[config.mk]
export PLATFORM = asap7
export DESIGN_NAME = nonogram_option_gen
export DESIGN_NICKNAME = d
export VERILOG_FILES = /design/src/rtl/nonogram_option_gen.sv
export SDC_FILE = /design/constraint.sdc
export NUM_CORES = 1
export LEC_CHECK = 0
export BUFFER_PORTS_ARGS = -buffer_cell BUFx2_ASAP7_75t_R
export CORE_MARGIN = 1
export CORE_UTILIZATION = 45
export CORNER = WC
export DETAILED_ROUTE_END_ITERATION = 6
export PLACE_DENSITY = 0.66
export SLEW_MARGIN = 20
export SYNTH_ARGS = -nofsm -noshare
export SYNTH_HDL_FRONTEND = slang
export SYNTH_SLANG_ARGS = --single-unit
[constraint.sdc]
# times in ps, capacitances in fF
create_clock -name clk -period 3810 [get_ports clk]
set_clock_uncertainty 15 [all_clocks]
set_input_delay 381 -clock clk [delete_from_list [all_inputs] [get_ports clk]]
set_output_delay 381 -clock clk [all_outputs]
set_load 2 [all_outputs]
[src/rtl/nonogram_option_gen.sv]
// nonogram_option_gen
// Enumerates every legal placement of one line's clue blocks and streams a
// header word (the line index) followed by one bitmask word per placement.
// When the line is finished, a one-cycle count pulse feeds the
// options-amount table. Block positions are held as start cells p[k].
// The enumeration steps the right-most movable block and re-packs every
// block to its right against it.

module nonogram_option_gen #(
    parameter int MAX_ROWS        = 11,
    parameter int MAX_COLS        = 11,
    parameter int MAX_CLUES       = 6,
    parameter int MAX_NUM_OPTIONS = 84,
    localparam int LD = (MAX_ROWS > MAX_COLS) ? MAX_ROWS : MAX_COLS,
    localparam int IW = $clog2(MAX_ROWS + MAX_COLS),
    localparam int CW = $clog2(MAX_NUM_OPTIONS),
    localparam int LW = $clog2(LD) + 1,
    localparam int KW = $clog2(MAX_CLUES) + 1
) (
    input  logic                      clk,
    input  logic                      rst,
    input  logic                      line_valid,
    output logic                      line_ready,
    input  logic [IW-1:0]             line_index,
    input  logic [LW-1:0]             line_len,
    input  logic [KW-1:0]             clue_count,
    input  logic [MAX_CLUES-1:0][3:0] clues,
    output logic                      out_valid,
    input  logic                      out_ready,
    output logic [15:0]               out_data,
    output logic                      out_header,
    output logic                      cnt_valid,
    output logic [IW-1:0]             cnt_line,
    output logic [CW-1:0]             cnt_value,
    output logic                      infeasible
);

    // Positions and running sums. Six 4-bit clues plus separators stay below 256.
    localparam int PW = 8;

    typedef enum logic [2:0] {
        S_IDLE,
        S_CHECK,
        S_HEADER,
        S_EMIT,
        S_DONE
    } state_t;

    state_t state_reg, state_next;

    logic [IW-1:0]             line_index_reg;
    logic [LW-1:0]             line_len_reg;
    logic [KW-1:0]             clue_count_reg;
    logic [MAX_CLUES-1:0][3:0] clues_reg;
    logic [PW-1:0]             pos_reg [MAX_CLUES];
    logic [CW-1:0]             count_reg;
    logic                      infeasible_reg;

    logic [PW-1:0] init_pos [MAX_CLUES];
    logic [PW-1:0] adv_pos  [MAX_CLUES];
    logic [PW-1:0] packed_end;
    logic          check_fail;
    logic          adv_found;
    logic [15:0]   block_mask [MAX_CLUES];
    logic [15:0]   option_word;

    genvar gi;

    // Left-packed start positions. The final running value equals sum(clues)+K.
    always_comb begin : pack_left
        logic [PW-1:0] run;
        run = '0;
        for (int j = 0; j < MAX_CLUES; j++) begin
            init_pos[j] = run;
            if (KW'(j) < clue_count_reg)
                run = run + PW'(clues_reg[j]) + PW'(1);
        end
        packed_end = run;
    end

    // The line cannot hold the clues when sum+K-1 > len, which is the same as sum+K > len+1.
    assign check_fail = (clue_count_reg > KW'(MAX_CLUES)) ||
                        (line_len_reg == '0) ||
                        ((clue_count_reg != '0) &&
                         (packed_end > (PW'(line_len_reg) + PW'(1))));

    // Find the right-most block that can move one cell. Build the successor placement.
    always_comb begin : advance
        logic [PW-1:0] run;
        logic [PW-1:0] tmp;
        logic          can;
        int            sel;
        adv_found = 1'b0;
        sel       = 0;
        for (int k = 0; k < MAX_CLUES; k++) begin
            // tmp is the exclusive end of block k after a one-cell shift.
            tmp = pos_reg[k] + PW'(clues_reg[k]) + PW'(1);
            can = 1'b0;
            if (KW'(k) < clue_count_reg) begin
                if (KW'(k + 1) == clue_count_reg)
                    can = (tmp <= PW'(line_len_reg));
                else
                    can = (tmp < pos_reg[(k + 1) % MAX_CLUES]);
            end
            if (can) begin
                adv_found = 1'b1;
                sel       = k;
            end
        end
        run = '0;
        for (int j = 0; j < MAX_CLUES; j++) begin
            if (!adv_found || j < sel)
                tmp = pos_reg[j];
            else if (j == sel)
                tmp = pos_reg[j] + PW'(1);
            else
                tmp = run;
            adv_pos[j] = tmp;
            run = tmp + PW'(clues_reg[j]) + PW'(1);
        end
    end

    // One run of ones per active block, placed at the block's start cell.
    generate
        for (gi = 0; gi < MAX_CLUES; gi++) begin : g_block
            assign block_mask[gi] = (KW'(gi) < clue_count_reg)
                ? (((16'(1) << clues_reg[gi]) - 16'(1)) << pos_reg[gi])
                : 16'(0);
        end
    endgenerate

    // Merge the block runs. Clear cells past the line end and past the longest line.
    always_comb begin : merge_mask
        logic [15:0] acc;
        acc = '0;
        for (int k = 0; k < MAX_CLUES; k++)
            acc = acc | block_mask[k];
        acc = acc & ((16'(1) << line_len_reg) - 16'(1));
        acc = acc & ((16'(1) << LD) - 16'(1));
        option_word = acc;
    end

    // State register.
    always_ff @(posedge clk) begin
        if (rst)
            state_reg <= S_IDLE;
        else
            state_reg <= state_next;
    end

    // Next-state and output decode.
    always_comb begin
        state_next = state_reg;
        line_ready = 1'b0;
        out_valid  = 1'b0;
        out_header = 1'b0;
        out_data   = '0;
        cnt_valid  = 1'b0;
        cnt_line   = '0;
        cnt_value  = '0;
        infeasible = 1'b0;
        case (state_reg)
            S_IDLE: begin
                line_ready = 1'b1;
                if (line_valid)
                    state_next = S_CHECK;
            end
            S_CHECK: begin
                state_next = check_fail ? S_DONE : S_HEADER;
            end
            S_HEADER: begin
                out_valid  = 1'b1;
                out_header = 1'b1;
                out_data   = 16'(line_index_reg);
                if (out_ready)
                    state_next = S_EMIT;
            end
            S_EMIT: begin
                out_valid = 1'b1;
                out_data  = option_word;
                if (out_ready && !adv_found)
                    state_next = S_DONE;
            end
            S_DONE: begin
                cnt_valid  = 1'b1;
                cnt_line   = line_index_reg;
                cnt_value  = count_reg;
                infeasible = infeasible_reg;
                state_next = S_IDLE;
            end
            default: state_next = S_IDLE;
        endcase
    end

    // Descriptor capture, position stepping and the saturating option count.
    always_ff @(posedge clk) begin
        if (rst) begin
            line_index_reg <= '0;
            line_len_reg   <= '0;
            clue_count_reg <= '0;
            clues_reg      <= '0;
            pos_reg        <= '{default: '0};
            count_reg      <= '0;
            infeasible_reg <= 1'b0;
        end else begin
            case (state_reg)
                S_IDLE: begin
                    if (line_valid) begin
                        line_index_reg <= line_index;
                        line_len_reg   <= line_len;
                        clue_count_reg <= clue_count;
                        clues_reg      <= clues;
                        count_reg      <= '0;
                        infeasible_reg <= 1'b0;
                    end
                end
                S_CHECK: begin
                    pos_reg        <= init_pos;
                    infeasible_reg <= check_fail;
                end
                S_EMIT: begin
                    if (out_ready) begin
                        if (count_reg < CW'(MAX_NUM_OPTIONS))
                            count_reg <= count_reg + CW'(1);
                        if (adv_found)
                            pos_reg <= adv_pos;
                    end
                end
                default: ;
            endcase
        end
    end

endmodule

==> results of run 1 <==
critical path, delay by kind of cell (launching register included):
| kind | cells | cell delay, ps |
|---|---|---|
| AO/OA/AOI/OAI | 15 | 693 |
| AND/OR/NAND/NOR | 6 | 401 |
| XOR/XNOR | 2 | 127 |
| buffers and inverters | 6 | 290 |
| flip-flops | 1 | 75 |
| adder cells (fa/ha/maj) | 10 | 733 |
how the worst max path moves through the flow:
stage	from	to	slack, ps
CTS	pos_reg[9]$_SDFFE_PP0P_	pos_reg[6]$_SDFFE_PP0P_	1478
floorplan	pos_reg[9]$_SDFFE_PP0P_	pos_reg[6]$_SDFFE_PP0P_	1775
global route	pos_reg[9]$_SDFFE_PP0P_	pos_reg[6]$_SDFFE_PP0P_	1365
finish	pos_reg[9]$_SDFFE_PP0P_	pos_reg[6]$_SDFFE_PP0P_	1444
global placement	pos_reg[9]$_SDFFE_PP0P_	pos_reg[6]$_SDFFE_PP0P_	1516
detailed placement	pos_reg[9]$_SDFFE_PP0P_	pos_reg[6]$_SDFFE_PP0P_	1480
Yosys cell counts (33+ instances only):
cell	n	area share [%]
AND3x1_ASAP7_75t_R	93	3.9
AND2x2_ASAP7_75t_R	74	3.1
OR3x1_ASAP7_75t_R	95	4.0
INVx1_ASAP7_75t_R	148	3.1
DFFHQNx1_ASAP7_75t_R	97	14
NAND2x1_ASAP7_75t_R	88	3.7
XNOR2x2_ASAP7_75t_R	60	4.6
BUFx2_ASAP7_75t_R	221	7.7
OR2x2_ASAP7_75t_R	59	2.5
AND4x1_ASAP7_75t_R	33	1.6
OA21x2_ASAP7_75t_R	84	4.1
AO32x1_ASAP7_75t_R	41	2.3
NOR2x1_ASAP7_75t_R	74	3.1
AO21x1_ASAP7_75t_R	197	8.3
OA211x2_ASAP7_75t_R	112	6.3
FAx1_ASAP7_75t_R	42	4.1
cells in the final DEF (no fill, tap or decap), drive strengths merged, types with 16 or more instances in the layout:
master  synthesis  layout
AND2           76      76
AND3           93      93
AND4           33      33
AO21          197     197
AO22           21      21
AO221          29      29
AO32           41      41
AOI21          25      25
AOI211         28      28
AOI22          16      16
BUF           231     113
DFFHQN         97      97
FA             42      42
INV           149     151
MAJ            21      21
NAND2          88      88
NOR2           74      74
OA21           84      84
OA211         112     112
OAI21          27      27
OAI22          18      18
OR2            59      59
OR3            96      96
OR4            27      27
XNOR2          66      66
XOR2           17      17
routing by layer:
layer	GRT usage, %	vias up	routed length [um]
M7	0.03012	-	2
M6	0.02210	2	3
M5	2.839	6	158
M4	5.937	168	1013
M3	26.19	1764	3012
M2	29.27	10085	2121
M1	-	6346	-
through the flow:
stage	setup slack [ps]	cells	hold WS [ps]
2_1_floorplan	1775	1860	86.92
3_3_place_gp	1516	1884	92.31
3_5_place_dp	1480	1884	92.42
4_1_cts	1478	1900	93.27
5_1_grt	1365	1902	97.69
6_report	1444	1902	93.85
final cells by class:
class / instances / area share (%)
inverters: 149 / 3.172
well taps: 158 / 2.227
flip-flops and latches: 97 / 13.67
multi-input cells: 1378 / 75.71
tie cells: 5 / 0.1057
clock inverters: 2 / 0.1057
repair buffers: 99 / 3.566
clock buffers: 14 / 1.438
cells by family after synthesis:
kind of cell / count (synthesis) / share of synthesized area [%]
and+or+nand+nor: 559 / 24.24
AOI/OAI and AO/OA: 673 / 38.95
adders and majority gates: 63 / 5.428
other: 1 / 0.02096
DFF: 97 / 13.55
buffers and inverters: 380 / 11.38
xor gates and xnor gates: 83 / 6.420
==> implementation parameters, run 1 <==
Parameter                              Value

Final layout
  Fraction of layout instances using a drive strength above 1    35.38%
  Layout-stage area growth over the synthesis result    -0.8802%
  # nets final    ~1.8k
  Final Cell Area    between 200 and 250 um2
  Final design utilization    a little under half
  Layout filler cell count    2,328
  Antenna Diode Count    0
  Flip-flop count of the largest register after layout    48
  Register area    28.29 um2
  Footprint of the multi-input gates    156.6 um2

Placed design
  Final weighted congestion of routability-driven global placement    0.6484
  Placement Cell Area    203.4 um2
  Count of input and output buffers    69
  Post-detailed-placement half-perimeter wirelength    4.707 mm

Yosys
  Cell count after synthesis    roughly 1.9k
  Fraction of the yosys area taken by sequential cells    13.55%
  Synth unique cells    47
  Register bit count reported by yosys    between 90 and 100
  Yosys warnings    1
  Async SR Flop Fraction    0%
  Avg Synthesized Cell Area    0.1124 um2
  Leading register cell type out of synthesis    DFFHQNx1_ASAP7_75t_R
  Combined area of all synthesized cells    208.7 um2

Setup path
  Crit path max fanout    21
  Arrival time at the worst endpoint    approximately 2400 ps
  Cell with the largest stage delay on the worst path    AND3x1_ASAP7_75t_R
  Internal reg-to-reg setup slack    roughly 1400 ps
  CP most frequent cell    FAx1_ASAP7_75t_R
  Capture instance of the worst register-to-register path    pos_reg[6]$_SDFFE_PP0P_
  Reg2reg start    pos_reg[9]$_SDFFE_PP0P_
  Type of destination of the critical path    flip-flop
  Startpoint-to-endpoint class of the critical path    flip-flop to flip-flop
  Worst Setup Start Kind    flip-flop
  Required time at the worst-slack endpoint    ~3900 ps
  Worst reg-to-reg path cell count    39
  CP max stage delay    129 ps

Global routing
  All-Layer GR Usage    13.17%
  Largest net degree at the start of global routing    51
  First-pass GRT wire length    9.125 mm
  Remaining global-route overflow    0
  Via count of the first global-routing pass    between 15k and 20k

Clock tree
  Maximum buffer depth of the clock tree    2
  Setup fix buffers added after clock tree synthesis    0
  Number of clock sinks    97
  CTS H-Tree Depth    3
  Number of buffers created by CTS    9
  Hold Buf Count CTS    0
  Post_cts resized    0
  Clock input transition at the sequential cells of the worst setup and hold paths    29 ps
  Clock tree from TritonCTS    built
  Clock latency of the later-clocked register in the worst-skew pair    87 ps
  Root buffer cell    BUFx8_ASAP7_75t_R

Min path
  Hold Crit Endpoint    infeasible_reg$_SDFFE_PP0P_
  Hold Path Class    flip-flop to flip-flop
  Hold path startpoint    infeasible_reg$_SDFFE_PP0P_
  Min-Delay Path Depth    2

Detailed routing
  Number of search-and-repair iterations in the first detailed-routing pass    6
  Routed WL per cell    about 3.3 um
  Number of remaining DRC errors    0
  Via count of the routed design    18.37k
  Total Wirelength    6.311 mm
  Average via count per standard cell    9.659
  Starting DRT DRC Count    490
  Antenna violation net count after detailed routing    0

Floorplanning
  Area of the die    553.9 um2
  Vert. Die Dim    23.54 um
  Placement row count    around 80
  Initial Utilization    around 46%
  DIE WIDTH    23.54 um
  Floorplan core area    458.4 um2
  Number of I/O pins    75

STA
  Max-Slew Margin vs Limit    23.65%
  Tcrit/Tclk final    about 62%
  Worst slew pin tran    ~240 ps
  Total Neg Setup Slack    0 ps
  Final Max Slew Viols    0
  Highest achievable clock rate    422.6 MHz
  Count of final setup violators    0
  Minimum period implied by the final worst setup slack    2366 ps
  RSZ-0062 raised after global routing    no
  Number of failing hold endpoints at the final stage    0

Run
  Number of violations of the max-capacitance limit    0

Outcome
  Run status    finished, final reports clean
Power of run 1 is not shown: default switching activity piles up to over one toggle a cycle in this logic, so the estimate is an artifact.
==> run 2: changes to the inputs <==
--- a/config.mk
+++ b/config.mk
@@ -5,12 +5,13 @@
 export SDC_FILE = /design/constraint.sdc
 export NUM_CORES = 1
 export LEC_CHECK = 0
+export ABC_AREA = 1
 export BUFFER_PORTS_ARGS = -buffer_cell BUFx2_ASAP7_75t_R
 export CORE_MARGIN = 1
 export CORE_UTILIZATION = 45
 export CORNER = WC
 export DETAILED_ROUTE_END_ITERATION = 6
-export PLACE_DENSITY = 0.66
+export PLACE_DENSITY = 0.68
 export SLEW_MARGIN = 20
 export SYNTH_ARGS = -nofsm -noshare
 export SYNTH_HDL_FRONTEND = slang
==> constraint.sdc (replaced) <==
# times in ps, capacitances in fF
create_clock -name clk -period 2020 [get_ports clk]
set_clock_uncertainty 15 [all_clocks]
set_input_delay 202 -clock clk [delete_from_list [all_inputs] [get_ports clk]]
set_output_delay 202 -clock clk [all_outputs]
set_load 2 [all_outputs]
==> run 2 against run 1 <==
Effect of this change: die area up 3.8%; final area up 9.0%; synthesized area up 4.2%; hold slack worse by 12 ps; count of clock-buffer cells in the layout down 4; setup slack worse by 1400 ps; final cell count up 20%; critical path type unchanged.
==> implementation parameters, run 2 <==
Parameter                              Value

Yosys
  Combined area of all synthesized cells    217.4 um2 (+4.2%)
  Register bit count reported by yosys    97 (unchanged)
  Dominant cell by count in the synthesized netlist    INVx1_ASAP7_75t_R
  Async SR Flop Fraction    0% (unchanged)
  Cell count after synthesis    2,088 (+13%)
  Fraction of the yosys area taken by sequential cells    13.01% (-0.54 points)
  Leading register cell type out of synthesis    DFFHQNx1_ASAP7_75t_R
  Avg Synthesized Cell Area    0.1041 um2 (-7.4%)
  Synth unique cells    48 (+2.1%)
  Dominant cells by area after synthesis    DFFHQNx1_ASAP7_75t_R (13%), AO21x1_ASAP7_75t_R (9.2%), OA21x2_ASAP7_75t_R (7.4%)
  Yosys top cell by area    DFFHQNx1_ASAP7_75t_R
  Yosys warnings    1 (unchanged)
  Commonest cells in the netlist    INVx1_ASAP7_75t_R (284), AO21x1_ASAP7_75t_R (229), NOR2x1_ASAP7_75t_R (173), AND2x2_ASAP7_75t_R (168), OA21x2_ASAP7_75t_R (158)
  Area share of the largest cell type after synthesis    13.01% (-0.54 points)

Global routing
  Remaining global-route overflow    0 (unchanged)
  All-Layer GR Usage    12.87% (-0.30 points)
  Via count of the first global-routing pass    16.34k (+5.2%)
  First-pass GRT wire length    9.277 mm (+1.7%)
  Largest net degree at the start of global routing    41 (-20%)

STA
  Tcrit/Tclk final    97.03% (+35 points)
  Worst slew pin tran    253.6 ps (+9.246 ps)
  Fin Hold WS    82.26 ps (-11.60 ps)
  Count of final setup violators    0 (unchanged)
  Max-Slew Margin vs Limit    20.76% (-2.9 points)
  Minimum period implied by the final worst setup slack    1960 ps (-406.3 ps)
  Highest achievable clock rate    510.2 MHz (+21%)
  Number of failing hold endpoints at the final stage    0 (unchanged)
  Final Max Slew Viols    0 (unchanged)

Floorplanning
  Floorplan core area    479.5 um2 (+4.6%)
  Initial Utilization    45.34% (-0.18 points)
  Number of I/O pins    75 (unchanged)
  Placement row count    81 (+2.5%)
  DIE WIDTH    23.98 um (+1.9%)
  Vert. Die Dim    23.98 um (+1.9%)
  Area of the die    575.0 um2 (+3.8%)

Setup path
  Required time at the worst-slack endpoint    2074 ps (-1787 ps)
  CP most frequent cell    FAx1_ASAP7_75t_R
  Crit path max fanout    4 (-81%)
  Critical path launch point    clues_reg[20]$_SDFFE_PP0P_
  WP buf/inv    10 (+4)
  Worst Setup Start Kind    flip-flop
  Type of destination of the critical path    flip-flop
  Internal reg-to-reg setup slack    60 ps (-1384 ps)
  Cell with the largest stage delay on the worst path    FAx1_ASAP7_75t_R
  Arrival time at the worst endpoint    2014 ps (-404 ps)
  Startpoint-to-endpoint class of the critical path    flip-flop to flip-flop
  Delay-heaviest family, CP    adder cells
  CP max stage delay    99 ps (-30 ps)
  Worst reg-to-reg path cell count    46 (+18%)
  Capture instance of the worst register-to-register path    pos_reg[6]$_SDFFE_PP0P_
  Reg2reg start    clues_reg[20]$_SDFFE_PP0P_

Final layout
  Antenna Diode Count    0 (unchanged)
  Commonest non-fill, non-tap cell in the layout    INVx1_ASAP7_75t_R
  Fraction of layout instances using a drive strength above 1    31.51% (-3.9 points)
  # nets final    2,196 (+20%)
  Flip-flop count of the largest register after layout    48 (unchanged)
  Layout-stage area growth over the synthesis result    3.681%
  Top library cells by usage in the layout, fill and taps aside    INVx1_ASAP7_75t_R (279), AO21x1_ASAP7_75t_R (228), NOR2x1_ASAP7_75t_R (173)

Detailed routing
  Number of search-and-repair iterations in the first detailed-routing pass    4 (-2)
  Starting DRT DRC Count    437 (-11%)
  Total Wirelength    6.319 mm (+0.13%)
  Antenna violation net count after detailed routing    0 (unchanged)
  Routed WL per cell    2.773 um (-16%)
  Number of remaining DRC errors    0 (unchanged)
  Via count of the routed design    18.84k (+2.6%)
  M4 WL post-DR    905 um (-11%)
  Average via count per standard cell    8.268 (-14%)
  Amount of wire on M3 after detailed routing    3.069 mm (+1.9%)
  Wl on M2    2.117 mm (-0.19%)

Clock tree
  CTS H-Tree Depth    3 (unchanged)
  Root buffer cell    BUFx8_ASAP7_75t_R
  Number of clock sinks    97 (unchanged)
  Number of buffers created by CTS    9 (unchanged)
  Maximum buffer depth of the clock tree    2 (unchanged)
  Clock tree from TritonCTS    built
  Clock latency of the later-clocked register in the worst-skew pair    89 ps (+2 ps)
  Clock input transition at the sequential cells of the worst setup and hold paths    32 ps (+3 ps)

Placed design
  Post-detailed-placement half-perimeter wirelength    4.958 mm (+5.3%)
  Count of input and output buffers    69 (unchanged)
  Final weighted congestion of routability-driven global placement    0.6718 (+3.6%)

Min path
  Hold Path Class    flip-flop to flip-flop
  Min-Delay Path Depth    1 (-1)
  Hold Crit Endpoint    count_reg[0]$_SDFFE_PP0P_
  Hold path startpoint    count_reg[0]$_SDFFE_PP0P_

Run
  Number of violations of the max-capacitance limit    0 (unchanged)

Outcome
  Run status    finished, final reports clean
-- run 2: cell types whose count changed after synthesis, moves of 32 or more --
cell	previous run	this run
XOR2x2_ASAP7_75t_R	17	56
BUFx2_ASAP7_75t_R	221	124
OA21x2_ASAP7_75t_R	84	158
INVx1_ASAP7_75t_R	148	284
OAI21x1_ASAP7_75t_R	27	108
OA211x2_ASAP7_75t_R	112	45
NOR2x1_ASAP7_75t_R	74	173
NAND2x1_ASAP7_75t_R	88	152
XNOR2x2_ASAP7_75t_R	60	10
OR2x2_ASAP7_75t_R	59	7
AO21x1_ASAP7_75t_R	197	229
AOI21x1_ASAP7_75t_R	25	98
AND2x2_ASAP7_75t_R	74	168
OR3x1_ASAP7_75t_R	95	32
-- run 2: through the flow --
| stage | utilization (%) | cells | area, um2 | TNS, ps | setup WS [ps] |
|---|---|---|---|---|---|
| after floorplan | - | 2092 | 217.6 | 0 | 75.73 |
| after global placement | 45.97 | 2244 | 220.4 | 0 | 32.41 |
| after CTS | 46.63 | 2260 | 223.6 | 0 | 2.128 |
| after detailed placement | 45.97 | 2244 | 220.4 | 0 | 2.555 |
| final | 47.01 | 2279 | 225.4 | 0 | 59.97 |
| after global routing | 47.01 | 2279 | 225.4 | -9.554 | -5.261 |
-- run 2: kinds of logic (layout without fill, tap and decap cells) --
group / after synthesis / in the layout / share of synthesized area, %
compound gates: 741 / 741 / 36.57
simple gates: 684 / 684 / 29.24
buf+inv: 449 / 474 / 11.84
flops: 97 / 97 / 13.01
xor+xnor: 67 / 67 / 4.949
fa+ha+maj: 49 / 49 / 4.366
other cells: 1 / 5 / 0.02012
-- run 2: layout make-up --
type | instances | area [um2]
clock buffers | 10 | 1.691
clock inverters | 6 | 1.473
fillers | 2516 | 254.1
inverters | 299 | 13.52
multi-input cells | 1541 | 163.5
flip-flops and latches | 97 | 28.29
well taps | 162 | 4.724
tie cells | 5 | 0.2187
repair buffers | 159 | 12.03
-- run 2: worst reg2reg max path, delay by kind of cell, from the launching register on --
family                   cells  stage delay (ps)
AO/OA/AOI/OAI               14              526
flip-flops                   1               89
XOR/XNOR                     2              120
AND/OR/NAND/NOR             10              362
buffers and inverters       10              274
adder cells (fa/ha/maj)     10              556
-- run 2: how the worst max path moves through the flow --
stage / endpoint / slack [ps] / depth (start not counted)
2_1_floorplan: pos_reg[6]$_SDFFE_PP0P_ / 76 / 48
3_3_place_gp: pos_reg[6]$_SDFFE_PP0P_ / 32 / 46
3_5_place_dp: pos_reg[6]$_SDFFE_PP0P_ / 3 / 46
4_1_cts: pos_reg[6]$_SDFFE_PP0P_ / 2 / 46
5_1_grt: pos_reg[6]$_SDFFE_PP0P_ / -5 / 46
6_report: pos_reg[6]$_SDFFE_PP0P_ / 60 / 46
-- run 2: layer usage --
layer	share of wire, %	track usage [%]
M2	34	29.02
M3	49	26.36
M4	14	3.755
M5	3.5	3.453
M6	0.032	0
M7	0	0
-- run 2: repair_timing --
action,in CTS,in global routing
setup buffers,0,17
gates resized for setup,0,3
endpoints found under the hold margin,0,0
pin swaps,1,17
hold buffers,0,0
endpoints found under the setup margin,2,7
Power of run 2 is left out for the same reason.
==> run 3: changes to the inputs <==
--- a/config.mk
+++ b/config.mk
@@ -5,7 +5,6 @@
 export SDC_FILE = /design/constraint.sdc
 export NUM_CORES = 1
 export LEC_CHECK = 0
-export ABC_AREA = 1
 export BUFFER_PORTS_ARGS = -buffer_cell BUFx2_ASAP7_75t_R
 export CORE_MARGIN = 1
 export CORE_UTILIZATION = 45
==> run 3 against run 2 <==
Effect of this change: critical path depth decreased by 7; final cell count is 13% lower; hold slack gained 9.9 ps.
==> implementation parameters, run 3 (synthesized netlist as in run 1, its figures left out) <==
Parameter                              Value

Setup path
  CP max stage delay    114 ps (+15 ps)
  Arrival time at the worst endpoint    2044 ps (+29 ps)
  Startpoint-to-endpoint class of the critical path    flip-flop to flip-flop
  Type of destination of the critical path    flip-flop
  Required time at the worst-slack endpoint    2087 ps (+13 ps)
  Worst reg-to-reg path cell count    39 (-15%)
  CP most frequent cell    FAx1_ASAP7_75t_R
  Worst Setup Start Kind    flip-flop
  Reg2reg start    pos_reg[0]$_SDFFE_PP0P_
  Internal reg-to-reg setup slack    43 ps (-17 ps)
  Critical path launch point    pos_reg[0]$_SDFFE_PP0P_
  Crit path max fanout    5 (+1)
  Cell with the largest stage delay on the worst path    FAx1_ASAP7_75t_R

STA
  Worst setup margin    43.33 ps (-16.65 ps)
  Worst slew pin tran    238.7 ps (-14.81 ps)
  Max-Slew Margin vs Limit    25.39% (+4.6 points)
  Tcrit/Tclk final    97.86% (+0.82 points)
  Minimum period implied by the final worst setup slack    1977 ps (+16.65 ps)
  Highest achievable clock rate    505.9 MHz (-0.84%)
  Final Max Slew Viols    0 (unchanged)
  Count of final setup violators    0 (unchanged)
  Number of failing hold endpoints at the final stage    0 (unchanged)

Clock tree
  Number of buffers created by CTS    9 (unchanged)
  Clock tree from TritonCTS    built
  Clock latency of the later-clocked register in the worst-skew pair    88 ps (about the same)
  Root buffer cell    BUFx8_ASAP7_75t_R
  Maximum buffer depth of the clock tree    2 (unchanged)
  CTS H-Tree Depth    3 (unchanged)
  Clock input transition at the sequential cells of the worst setup and hold paths    30 ps (-2 ps)
  Number of clock sinks    97 (unchanged)

Placed design
  Pre-CTS setup slack    4.489 ps (+1.934 ps)
  Post-detailed-placement half-perimeter wirelength    4.866 mm (-1.8%)
  Count of input and output buffers    69 (unchanged)
  Final weighted congestion of routability-driven global placement    0.6656 (-0.92%)

Detailed routing
  Antenna violation net count after detailed routing    0 (unchanged)
  Amount of wire on M3 after detailed routing    3.011 mm (-1.9%)
  Total Wirelength    6.372 mm (+0.84%)
  Number of search-and-repair iterations in the first detailed-routing pass    5 (+1)
  Via count of the routed design    18.54k (-1.6%)
  Average via count per standard cell    9.364 (+13%)
  Starting DRT DRC Count    591 (+35%)
  M4 WL post-DR    1.105 mm (+22%)
  Wl on M2    2.073 mm (-2.1%)
  Number of remaining DRC errors    0 (unchanged)
  Routed WL per cell    3.218 um (+16%)

Min path
  Min-Delay Path Depth    2 (+1)
  Hold Path Class    flip-flop to flip-flop
  Hold path startpoint    count_reg[1]$_SDFFE_PP0P_

Final layout
  Layout filler cell count    2,351 (-6.6%)
  Flip-flop count of the largest register after layout    48 (unchanged)
  Layout-stage area growth over the synthesis result    1.865%
  Commonest non-fill, non-tap cell in the layout    AO21x1_ASAP7_75t_R
  Antenna Diode Count    0 (unchanged)
  Register area    28.29 um2 (unchanged)
  # nets final    1,901 (-13%)
  Footprint of the multi-input gates    156.6 um2 (-4.2%)
  Fraction of layout instances using a drive strength above 1    38.25% (+6.7 points)
  Top library cells by usage in the layout, fill and taps aside    AO21x1_ASAP7_75t_R (197), BUFx2_ASAP7_75t_R (172), INVx1_ASAP7_75t_R (144)

Global routing
  First-pass GRT wire length    9.230 mm (-0.51%)
  Largest net degree at the start of global routing    51 (+24%)
  All-Layer GR Usage    13.34% (+0.47 points)
  Remaining global-route overflow    0 (unchanged)
  Via count of the first global-routing pass    15.80k (-3.3%)

Floorplanning
  Vert. Die Dim    23.54 um (-1.9%)
  DIE WIDTH    23.54 um (-1.9%)
  Initial Utilization    45.53% (+0.18 points)
  Floorplan core area    458.4 um2 (-4.4%)
  Placement row count    79 (-2.5%)
  Area of the die    553.9 um2 (-3.7%)
  Number of I/O pins    75 (unchanged)

Run
  Number of violations of the max-capacitance limit    0 (unchanged)

Outcome
  Run status    finished, final reports clean
-- run 3: changes by cell type in the layout (fill, tap and decap cells not counted), sizes merged, moves of 66 or more --
cell	change
NOR2	-106
INV	-149
NAND2	-66
OA211	+67
OAI21	-81
AND2	-94
OA21	-74
AOI21	-73
-- run 3: worst paths after layout --
path                          endpoint
max            pos_reg[4]$_SDFFE_PP0P_
min          count_reg[1]$_SDFFE_PP0P_
max reg2reg    pos_reg[4]$_SDFFE_PP0P_
min reg2reg  count_reg[1]$_SDFFE_PP0P_
-- run 3: stage by stage --
step,instance area [um2],utilization [%],hold WS [ps],setup TNS (ps),std cells
after floorplan,208.9,-,86.92,0,1860
after global placement,208.5,45.47,90.89,0,1953
after detailed placement,208.5,45.47,90.95,0,1953
after CTS,211.7,46.19,92.03,0,1969
after global routing,212.6,46.37,94.39,-34.31,1980
final,212.6,46.37,92.12,0,1980
-- run 3: layout make-up --
type                            instances  share of cell area, %
Clock buffer                           10                 0.9464
Clock inverter                          6                 0.6035
Inverter                              149                  3.100
Multi-Input combinational cell       1378                  73.67
Sequential cell                        97                  13.30
Tap cell                              158                  2.167
Tie cell                                5                 0.1029
Timing Repair Buffer                  177                  6.104
-- run 3: what timing repair did --
| item | CTS | global route |
|---|---|---|
| pin swaps | 1 | 13 |
| setup buffers | 0 | 11 |
| hold buffers | 0 | 0 |
| setup endpoints to repair | 1 | 5 |
| gates resized for setup | 0 | 2 |
-- run 3: layer usage --
metal | track usage [%] | part of all wire, % | up-vias
M6 | 0 | 0.11 | 0
M5 | 2.962 | 2.7 | 9
M2 | 30.13 | 33 | 10010
M1 | - | - | 6498
M7 | 0 | 0 | -
M3 | 26.26 | 47 | 1834
M4 | 5.777 | 17 | 189
-- run 3: critical path, delay by kind of cell, from the launching register on --
family | cells | cell delay, ps
XOR/XNOR | 2 | 94
buffers and inverters | 6 | 189
adder cells (fa/ha/maj) | 10 | 619
AO/OA/AOI/OAI | 12 | 563
AND/OR/NAND/NOR | 9 | 406
flip-flops | 1 | 82
Power of run 3 is left out for the same reason.
